===== src/rtl/io_input_conditioner.sv =====
// io_input_conditioner
// Conditions the board push-buttons and slide-switches for the core:
// two-flop synchronization, key polarity normalization (1 = pressed) and an
// independent per-bit debouncer. Only the debounced stable registers drive
// io_input_bus. input_changed is a registered pulse for any stable-bit update.
module io_input_conditioner #(
  parameter int unsigned DEBOUNCE_CYCLES = 500000,
  parameter bit          KEY_ACTIVE_LOW  = 1'b1
) (
  input  logic        clock,
  input  logic        reset,
  input  logic [3:0]  raw_key,
  input  logic [9:0]  raw_sw,
  output logic [13:0] io_input_bus,
  output logic        input_changed
);

  localparam int NB    = 14;
  localparam int CNT_W = $clog2(DEBOUNCE_CYCLES) + 1;

  // Counter value on the final mismatch edge that accepts the new level.
  localparam logic [CNT_W-1:0] TERM = CNT_W'(DEBOUNCE_CYCLES - 1);

  // Key bits are inverted after synchronization when the pins read 0 = pressed.
  localparam logic [3:0]    KEY_INV   = KEY_ACTIVE_LOW ? 4'hF : 4'h0;

  // Synchronizers reset to the released pin level so that leaving reset never
  // looks like a press: keys idle high when active-low, switches idle low.
  localparam logic [NB-1:0] SYNC_IDLE = {KEY_INV, 10'b0};

  // Saturating increment; the accept logic normally clears before the top.
  function automatic logic [CNT_W-1:0] sat_inc(input logic [CNT_W-1:0] v);
    return (v == {CNT_W{1'b1}}) ? v : v + 1'b1;
  endfunction

  logic [NB-1:0]    raw_bus;
  logic [NB-1:0]    sync_p0;
  logic [NB-1:0]    sync_p1;
  logic [NB-1:0]    cond_p1;
  logic [NB-1:0]    stable;
  logic [NB-1:0]    differ;
  logic [NB-1:0]    load;
  logic [CNT_W-1:0] cnt [NB];

  assign raw_bus = {raw_key, raw_sw};

  // Two-flop synchronizer on every raw pin (stage p0 is the metastability catcher).
  always_ff @(posedge clock or negedge reset) begin
    if (!reset) begin
      sync_p0 <= SYNC_IDLE;
      sync_p1 <= SYNC_IDLE;
    end else begin
      sync_p0 <= raw_bus;
      sync_p1 <= sync_p0;
    end
  end

  // Polarity normalization and per-bit mismatch / accept decision.
  always_comb begin
    cond_p1 = {sync_p1[13:10] ^ KEY_INV, sync_p1[9:0]};
    differ  = cond_p1 ^ stable;
    load    = '0;
    for (int b = 0; b < NB; b++) begin
      load[b] = differ[b] && (cnt[b] == TERM);
    end
  end

  // Per-bit debounce counters: cleared on match or on accept, counting otherwise.
  always_ff @(posedge clock or negedge reset) begin
    if (!reset) begin
      for (int b = 0; b < NB; b++) begin
        cnt[b] <= '0;
      end
    end else begin
      for (int b = 0; b < NB; b++) begin
        if (!differ[b] || load[b]) begin
          cnt[b] <= '0;
        end else begin
          cnt[b] <= sat_inc(cnt[b]);
        end
      end
    end
  end

  // Stable registers take the synchronized level on accept; one pulse per update edge.
  always_ff @(posedge clock or negedge reset) begin
    if (!reset) begin
      stable        <= '0;
      input_changed <= 1'b0;
    end else begin
      stable        <= stable ^ load;
      input_changed <= |load;
    end
  end

  assign io_input_bus = stable;

endmodule


===== config.mk =====
export PLATFORM = ihp-sg13g2
export DESIGN_NAME = io_input_conditioner
export DESIGN_NICKNAME = d
export VERILOG_FILES = /design/src/rtl/io_input_conditioner.sv
export SDC_FILE = /design/constraint.sdc
export NUM_CORES = 1
export LEC_CHECK = 0
export BUFFER_PORTS_ARGS = -buffer_cell sg13g2_buf_2
export CAP_MARGIN = 20
export CORE_ASPECT_RATIO = 2
export CORE_MARGIN = 20
export CORE_UTILIZATION = 60
export CTS_BUF_LIST = sg13g2_buf_16
export CTS_CLUSTER_SIZE = 6
export DETAILED_ROUTE_END_ITERATION = 10
export PLACE_DENSITY = 0.82
export SLEW_MARGIN = 0
export SYNTH_ARGS = -nofsm -noshare
export SYNTH_HDL_FRONTEND = slang
export SYNTH_SLANG_ARGS = --single-unit

===== constraint.sdc =====
create_clock -name clock -period 2.5 [get_ports clock]
set_clock_uncertainty 0.1 [all_clocks]
set_input_delay 0.75 -clock clock [delete_from_list [all_inputs] [get_ports clock]]
set_output_delay 0.75 -clock clock [all_outputs]
set_load 0.01 [all_outputs]

==> results of run 1 <==
==> critical path, cell delays in order (launching register included) <==
cell,delay (ns)
dfrbpq_1,0.23
nand4_1,0.26
or3_1,0.29
o21ai_1,0.24
buf_1,0.19
buf_1,0.18
xnor2_1,0.13
nor2_1,0.05
==> placed cells by master (no fill, tap or decap), types with 58 or more instances in the layout <==
cell type | Yosys | layout
inv_1 | 68 | 69
nor3_1 | 98 | 98
xnor2_1 | 81 | 81
buf_16 | 2 | 66
xor2_1 | 70 | 70
buf_1 | 104 | 99
a21oi_1 | 121 | 121
and4_1 | 58 | 58
nand2_1 | 77 | 77
nor2_1 | 168 | 168
nand3_1 | 98 | 98
dfrbpq_1 | 323 | 323
o21ai_1 | 85 | 85
nand4_1 | 90 | 90
==> worst min-delay path by stage <==
stage                      from     endpoint  slack (ns)  cells after the start
detailed placement  sync_p0[11]  sync_p1[11]        0.08                      0
global placement     sync_p0[8]   sync_p1[8]        0.08                      0
CTS                  sync_p0[1]   sync_p1[1]        0.08                      0
global route         sync_p0[1]   sync_p1[1]        0.08                      0
finish               sync_p0[1]   sync_p1[1]        0.09                      0
floorplan            sync_p0[0]   sync_p1[0]        0.08                      0
==> flip-flops by register name, indices dropped and copies added, names as in the netlist <==
| signal | count |
|---|---|
| sync_p0 | 14 |
| input_changed | 1 |
| sync_p1 | 14 |
| cnt | 280 |
| io_input_bus | 14 |
==> power breakdown <==
group / internal [mW] / switching, mW
clock: 3.77 / 1.65
sequential: 7.07 / 0.0462
combinational: 0.0744 / 0.149
total: 10.9 / 1.84
==> logic make-up after synthesis <==
group           after synthesis  share of synthesized area [%]
xor+xnor                    151                          6.780
mux                          22                          1.235
buf+inv                     369                          11.21
compound gates              225                          6.550
simple gates                840                          25.28
flops                       323                          48.95
==> cell type report <==
class                      count  area [sq um]  share of cell area, %
sequential                   323         15820                  47.77
multi-input combinational   1238         12880                  38.88
clock buffer                  65          2948                  8.902
timing repair buffer         135          1096                  3.309
inverter                      68         370.1                  1.118
clock inverter                 1         5.443                0.01643
==> layer usage <==
layer	vias up	part of all wire [%]
Metal1	6562	-
Metal2	6025	61
Metal3	448	34
Metal4	2	5.1
Metal5	-	0
==> through the flow <==
| step | worst slack (ns) | cell area, sq um | hold slack, ns | power (mW) | util, % |
|---|---|---|---|---|---|
| 3_3_place_gp | 0.7590 | 30170 | 0.08404 | 7.375 | 56.70 |
| 5_1_grt | 0.5292 | 33120 | 0.07877 | 13.01 | 62.25 |
| 4_1_cts | 0.7173 | 33120 | 0.07697 | 12.80 | 62.25 |
| 6_report | 0.6946 | 33120 | 0.08827 | 12.76 | 62.25 |
| 3_5_place_dp | 0.7023 | 30170 | 0.08422 | 7.387 | 56.70 |
| 2_1_floorplan | 1.119 | 32330 | 0.08358 | 7.316 | - |
==> results.toml, run 1 <==
[finish]
instances_no_fill = 1830
area_delta_synth_final_pct = 2.464
drive_above_1_share_pct = 6.831
finalNetCount = 1845
fillers = 2503
diodes = 0

[setup_path]
path_max_fanout = 7
r2r_slack_ns = 0.69
r2r_cells = 7
cp-end-kind = "flop"
crit_type = "flop to flop"
crit_start = "cnt[206]"
cp.required_ns = 2.56
crit_path_end = "cnt[205]"
arrival_ns = 1.86
critPathLaunchType = "flop"
r2r-end = "cnt[205]"
regToRegStartpoint = "cnt[206]"

[clock_network]
cts-buffers-inserted = 63
cts_root_buf = "buf_16"
htree_levels = 3
hold_buffers = 0
cts_setup_buffers = 0
clockBufferDepth = 3
clock-sinks = 323
worstSkewPairLatency_ns = 0.29
clkSlewWorstSetupHoldPaths_ns = 0.02
tritoncts = "built"
post_cts_resized = 0

[synth]
synthCells = 1930
netlist_top_cells_count = "dfrbpq_1, nor2_1, buf_2"
synth_area_leaders = "dfrbpq_1, nor2_1, xnor2_1"
syn_avg_cell_area_sq_um = 16.75
syn_nets = 1946
yosys.cell_types.count = 35
synth_top_area_share_pct = 48.95
yosysMostFrequentCell = "dfrbpq_1"
yosysSeqAreaShare_pct = 48.95
synth_area_sq_um = 32330
synth_area_leader_cell = "dfrbpq_1"
synth_flop_cell = "dfrbpq_1"
yosys_warnings = 1
synth-seq-cells = 323

[floorplan]
io_pins = 31
dieArea_sq_um = 75170
core_sq_um = 53210
die_x_microns = 204.1
start_util_pct = 60.75
fp-row-count = 86
taps = 0
die_y_microns = 368.3

[grt]
use_metal4_pct = 0.1963
grt_pass1_wl_microns = 78510
grt_pass1_vias = 12185
grt_util_metal2_pct = 25.74
grt_usage_pct = 8.475
grtUsagemetal3_pct = 9.749
grt_max_degree = 9
overflow = 0
grt-busiest-layer = "Metal2"
antenna_found_initial = 0

[routing]
vias_per_cell = 7.124
final_antenna_net_count = 0
vias = 13037
drc = 0
wire_per_inst_microns = 26.32
wl_metal2_microns = 29410
metal3WireLength_microns = 16290
finalWirelength_microns = 48160
dr.pass1.iters = 5
wl_metal4_microns = 2457
drtIter0Drc = 822

[sta]
finalSetupViolations = 0
drv_slew = 0
finalHoldViolCount = 0
finalCritPeriodShare_pct = 72.22
drv_fanout = 0
finalSetupTns_ns = 0
fmax_mhz = 553.9
rsz0062_at_grt = "false"
period_minus_slack_ns = 1.805
tightest_slew_ns = 0.6294
maxSlewHeadroom_pct = 74.90

[place]
place.gp.congestion = 0.4907
hpwl_microns = 35060
port_buffers = 30
placedCellCount = 1764

[power_and_ir_drop]
peakVddDrop_v = 0.004370
leakage_nw = 1472
p_per_area_nw_per_um2 = 385.2

[worst_hold_path]
hp-class = "flop to flop"

[run_status]
outcome = "finished clean"

[flow_run]
drv_cap = 0
(Power assumes the default switching activity.)
==> run 2: changes to the inputs <==
CORE_UTILIZATION = 56   (was 60)
PLACE_DENSITY = 0.8   (was 0.82)
clock period = 1.5 ns   (was 2.5 ns; I/O delays follow)
==> run 2 against run 1 <==
Against the previous run: hold slack improved by 0.0019 ns; sequential power rose by 67%; critical path depth did not move; clock power rose by 67%; core utilization fell by 1.8 points; largest cell class unchanged.
==> results.toml, run 2 (same netlist as run 1, synthesis figures left out) <==
[routing]
vias_per_cell = 6.804
wl_metal2_microns = 30120
wire_per_inst_microns = 25.03
wl_metal4_microns = 2225
vias = 13240
drtIter0Drc = 751
final_antenna_net_count = 0
finalWirelength_microns = 48710
drc = 0
dr.pass1.iters = 5
metal3WireLength_microns = 16370

[worst_hold_path]
hp-class = "flop to flop"
worst_hold_path.endpoint = "sync_p1[6]"
hold_start = "sync_p0[6]"
min_path_cells = 0

[finish]
instances_no_fill = 1946
final_common_cell = "dfrbpq_1"
finalNetCount = 1961
design_area_sq_um = 34470
top_register = "cnt"
drive_above_1_share_pct = 10.64
area_delta_synth_final_pct = 6.623
final_cell_mix = "dfrbpq_1, nor2_1, buf_1"
largest_reg_flops = 280
diodes = 0

[clock_network]
cts-buffers-inserted = 63
tritoncts = "built"
worstSkewPairLatency_ns = 0.28
cts_root_buf = "buf_16"
clockBufferDepth = 3
htree_levels = 3
clkSlewWorstSetupHoldPaths_ns = 0.02
clock-sinks = 323

[setup_path]
cp.required_ns = 1.55
r2r-end = "cnt[233]"
regToRegStartpoint = "cnt[222]"
path_max_fanout = 8
crit_type = "flop to flop"
arrival_ns = 1.48
crit_cells = 7
max_stage_delay_ns = 0.25
r2r_cells = 7
critPathLaunchType = "flop"
critPathBufInv = 2
path_common_cell = "buf_1"
cpLargestDelayFamily = "simple AND/OR/NAND/NOR gates"
cpMaxStageDelayCell = "nand4_1"
r2r_slack_ns = 0.06
cp-end-kind = "flop"
path_cells = "nand4_1 -> nor4_1 -> buf_1 -> buf_1 -> nor2_1 -> a21oi_1 -> nor2b_1"

[place]
place.gp.congestion = 0.4985
port_buffers = 30
dp_slack_ns = 0.03022
placedCellCount = 1856
hpwl_microns = 35980
place_area_sq_um = 31200

[power_and_ir_drop]
p_per_area_nw_per_um2 = 619.1
peakVddDrop_v = 0.009040
leakage_nw = 1639
totalPowerFinal_mw = 21.34

[sta]
period_minus_slack_ns = 1.437
finalCritPeriodShare_pct = 95.80
fmax_mhz = 695.9
finalHoldViolCount = 0
drv_slew = 0
maxSlewHeadroom_pct = 87.09
fin_hold_ws_ns = 0.09013
drv_fanout = 0
finalSetupViolations = 0
setup_ws_ns = 0.06299
tightest_slew_ns = 0.3237

[floorplan]
core_sq_um = 57000
die_x_microns = 209.9
io_pins = 31
taps = 0
die_y_microns = 379.8
fp-row-count = 89
start_util_pct = 56.71
dieArea_sq_um = 79710

[grt]
antenna_found_initial = 0
overflow = 0
grt_max_degree = 9
grt_pass1_vias = 12600
grt_pass1_wl_microns = 79360
grt_usage_pct = 8.102

[flow_run]
drv_cap = 0

[run_status]
outcome = "finished clean"
-- run 2: final cells by class --
class,count,area (sq um)
Clock inverter,1,5.443
Sequential cell,323,15820
Timing Repair Buffer,251,2330
Inverter,68,370.1
Fill cell,2766,22540
Clock buffer,65,2948
Multi-Input combinational cell,1238,12990
-- run 2: metrics by stage --
stage               TNS, ns  util [%]
finish                    0     60.46
detailed placement        0     54.73
global placement          0     54.73
CTS                       0     59.94
floorplan                 0         -
global route        -0.1842     60.46
-- run 2: report_power, final --
part | switching [mW] | internal [mW] | total (mW)
Sequential | 0.0716 | 11.8 | 11.9
Combinational | 0.260 | 0.178 | 0.438
Clock | 2.76 | 6.28 | 9.04
-- run 2: layer usage --
layer   vias to the layer above  share of wire, %  global-route usage [%]
Metal4                        0               4.6                  0.1339
Metal3                      416                34                   9.361
Metal1                     6788                 -                       -
Metal2                     6036                62                   24.79
Metal5                        -                 0                       0
-- run 2: how the worst max path moves through the flow --
stage               startpoint  slack [ns]        to
floorplan             cnt[240]        0.12  cnt[254]
global placement       cnt[41]        0.05   cnt[45]
detailed placement    cnt[225]        0.03  cnt[238]
CTS                    cnt[41]        0.03   cnt[53]
global route          cnt[228]       -0.05  cnt[233]
finish                cnt[222]        0.06  cnt[233]
-- run 2: timing repair --
action	in CTS	in global routing
setup endpoints to repair	1	131
setup buffers	2	22
resized for setup	0	19
pin swaps	1	15
hold endpoints to repair	0	0
hold buffers	0	0
-- run 2: worst reg2reg max path, stage delays in order (launching register included) --
cell and delay, ns:
dfrbpq_1 0.21, nand4_1 0.25, nor4_1 0.21, buf_1 0.20, buf_1 0.12, nor2_1 0.04, a21oi_1 0.07, nor2b_1 0.10
==> run 3: changes to the inputs <==
BUFFER_PORTS_ARGS = -buffer_cell sg13g2_buf_4   (was -buffer_cell sg13g2_buf_2)
==> run 3 against run 2 <==
Against the previous run: sequential power hardly changed; clock power hardly changed; final cell count is 0.10% lower; maximum frequency is 0.52% lower; non-clock buffer count is 2 lower; hold slack worse by 0.0022 ns; setup slack worse by 0.0074 ns; first-iteration DRC count is 17% higher; largest cell class unchanged; flip-flop and latch count stayed put; global-route usage is 0.13 points higher; critical path type unchanged; core utilization is 0.11 points lower; routed wire length is 1.2% higher.
==> results.toml, run 3 (same netlist as run 1, synthesis figures left out) <==
[finish]
finalNetCount = 1959
top_register = "cnt"
drive_above_1_share_pct = 9.825
design_area_sq_um = 34400
final_common_cell = "dfrbpq_1"
largest_reg_flops = 280
instances_no_fill = 1944
area_delta_synth_final_pct = 6.433
final_cell_mix = "dfrbpq_1, nor2_1, buf_1"
diodes = 0

[sta]
finalSetupViolations = 0
fmax_mhz = 692.3
maxSlewHeadroom_pct = 87.30
period_minus_slack_ns = 1.444
drv_fanout = 0
finalHoldViolCount = 0
rsz0062_at_grt = "true"
drv_slew = 0
finalCritPeriodShare_pct = 96.30
tightest_slew_ns = 0.3185

[power_and_ir_drop]
peakVddDrop_v = 0.008551
leakage_nw = 1645
p_per_area_nw_per_um2 = 619.9
totalPowerFinal_mw = 21.33

[worst_hold_path]
hp-class = "flop to flop"
min_path_cells = 0

[routing]
drtIter0Drc = 881
dr.pass1.iters = 4
wire_per_inst_microns = 25.36
drc = 0
vias = 13369
finalWirelength_microns = 49310
final_antenna_net_count = 0
vias_per_cell = 6.877

[setup_path]
cpLargestDelayFamily = "simple AND/OR/NAND/NOR gates"
r2r_slack_ns = 0.06
path_cells = "nand4_1 -> buf_1 -> nor4_2 -> nand3_1 -> mux2_1 -> nor2b_1"
r2r_cells = 6
cp-end-kind = "flop"
cpMaxStageDelayCell = "dfrbpq_1"
arrival_ns = 1.50
max_stage_delay_ns = 0.24
crit_cells = 6
critPathLaunchType = "flop"
crit_type = "flop to flop"
critPathBufInv = 1
path_max_fanout = 5
cp.required_ns = 1.55

[grt]
use_metal4_pct = 0.2287
grt_pass1_vias = 12595
grtUsagemetal3_pct = 9.254
grt-busiest-layer = "Metal2"
grt_max_degree = 9
overflow = 0
antenna_found_initial = 0
grt_pass1_wl_microns = 80630
grt_usage_pct = 8.233
grt_util_metal2_pct = 25.44

[floorplan]
die_y_microns = 379.8
taps = 0
fp-row-count = 89
start_util_pct = 56.71
die_x_microns = 209.9
dieArea_sq_um = 79710
core_sq_um = 57000
io_pins = 31

[clock_network]
cts_root_buf = "buf_16"
clock-sinks = 323
tritoncts = "built"
clockBufferDepth = 3
worstSkewPairLatency_ns = 0.28
cts-buffers-inserted = 63
hold_buffers = 0
htree_levels = 3
clkSlewWorstSetupHoldPaths_ns = 0.02

[place]
place.gp.congestion = 0.4992
place_area_sq_um = 31210
placedCellCount = 1863
hpwl_microns = 36350
port_buffers = 30

[run_status]
outcome = "finished clean"

[flow_run]
drv_cap = 0
==> run 3: cell types whose count changed in the layout (fill, tap and decap cells not counted), sizes merged <==
cell  previous run  this run
buf            316       314
==> run 3: layout make-up <==
type | instances | area (sq um)
multi-input cells | 1238 | 12970
repair buffers | 249 | 2286
clock inverters | 1 | 5.443
fillers | 2741 | 22600
inverters | 68 | 370.1
flip-flops and latches | 323 | 15820
clock buffers | 65 | 2948
==> run 3: metal layers <==
metal / share of wire (%) / vias to the layer above / wire [microns]
Metal4: 5.0 / 0 / 2457
Metal2: 62 / 6121 / 30540
Metal1: - / 6808 / -
Metal3: 33 / 440 / 16310
Metal5: 0 / - / 0
==> run 3: worst reg2reg max path: cells and delay by family, from the launching register on <==
| kind | cells | stage delay (ns) |
|---|---|---|
| buffers and inverters | 1 | 0.13 |
| and+or+nand+nor | 4 | 0.67 |
| muxes | 1 | 0.17 |
| DFF | 1 | 0.24 |
==> run 3: path summary, 6_finish.rpt <==
| check | startpoint | end |
|---|---|---|
| min reg2reg | sync_p0[3] | sync_p1[3] |
| min in group asynchronous | reset | cnt[131] |
| max in group asynchronous | reset | cnt[237] |
| max reg2reg | cnt[26] | cnt[38] |
| min | sync_p0[3] | sync_p1[3] |
| max | cnt[26] | cnt[38] |
==> run 3: metrics by stage <==
stage	util (%)	setup WS, ns	hold slack (ns)	setup TNS [ns]
detailed placement	54.76	0.02919	0.08422	0
global route	60.36	-0.01355	0.08270	-0.01417
global placement	54.76	0.06944	0.08381	0
floorplan	-	0.1193	0.08358	0
CTS	59.94	0.02938	0.08139	0
finish	60.36	0.05555	0.08791	0
==> run 3: what timing repair did <==
| action | in CTS | in global routing |
|---|---|---|
| setup buffers | 0 | 15 |
| resized for setup | 0 | 19 |
| setup endpoints to repair | 0 | 97 |
==> run 3: report_power, final <==
part           switching [mW]  total, mW  internal, mW
Sequential             0.0678       11.9          11.8
Combinational           0.266      0.432         0.165
Clock                    2.76       9.04          6.28
Total                    3.09       21.3          18.2
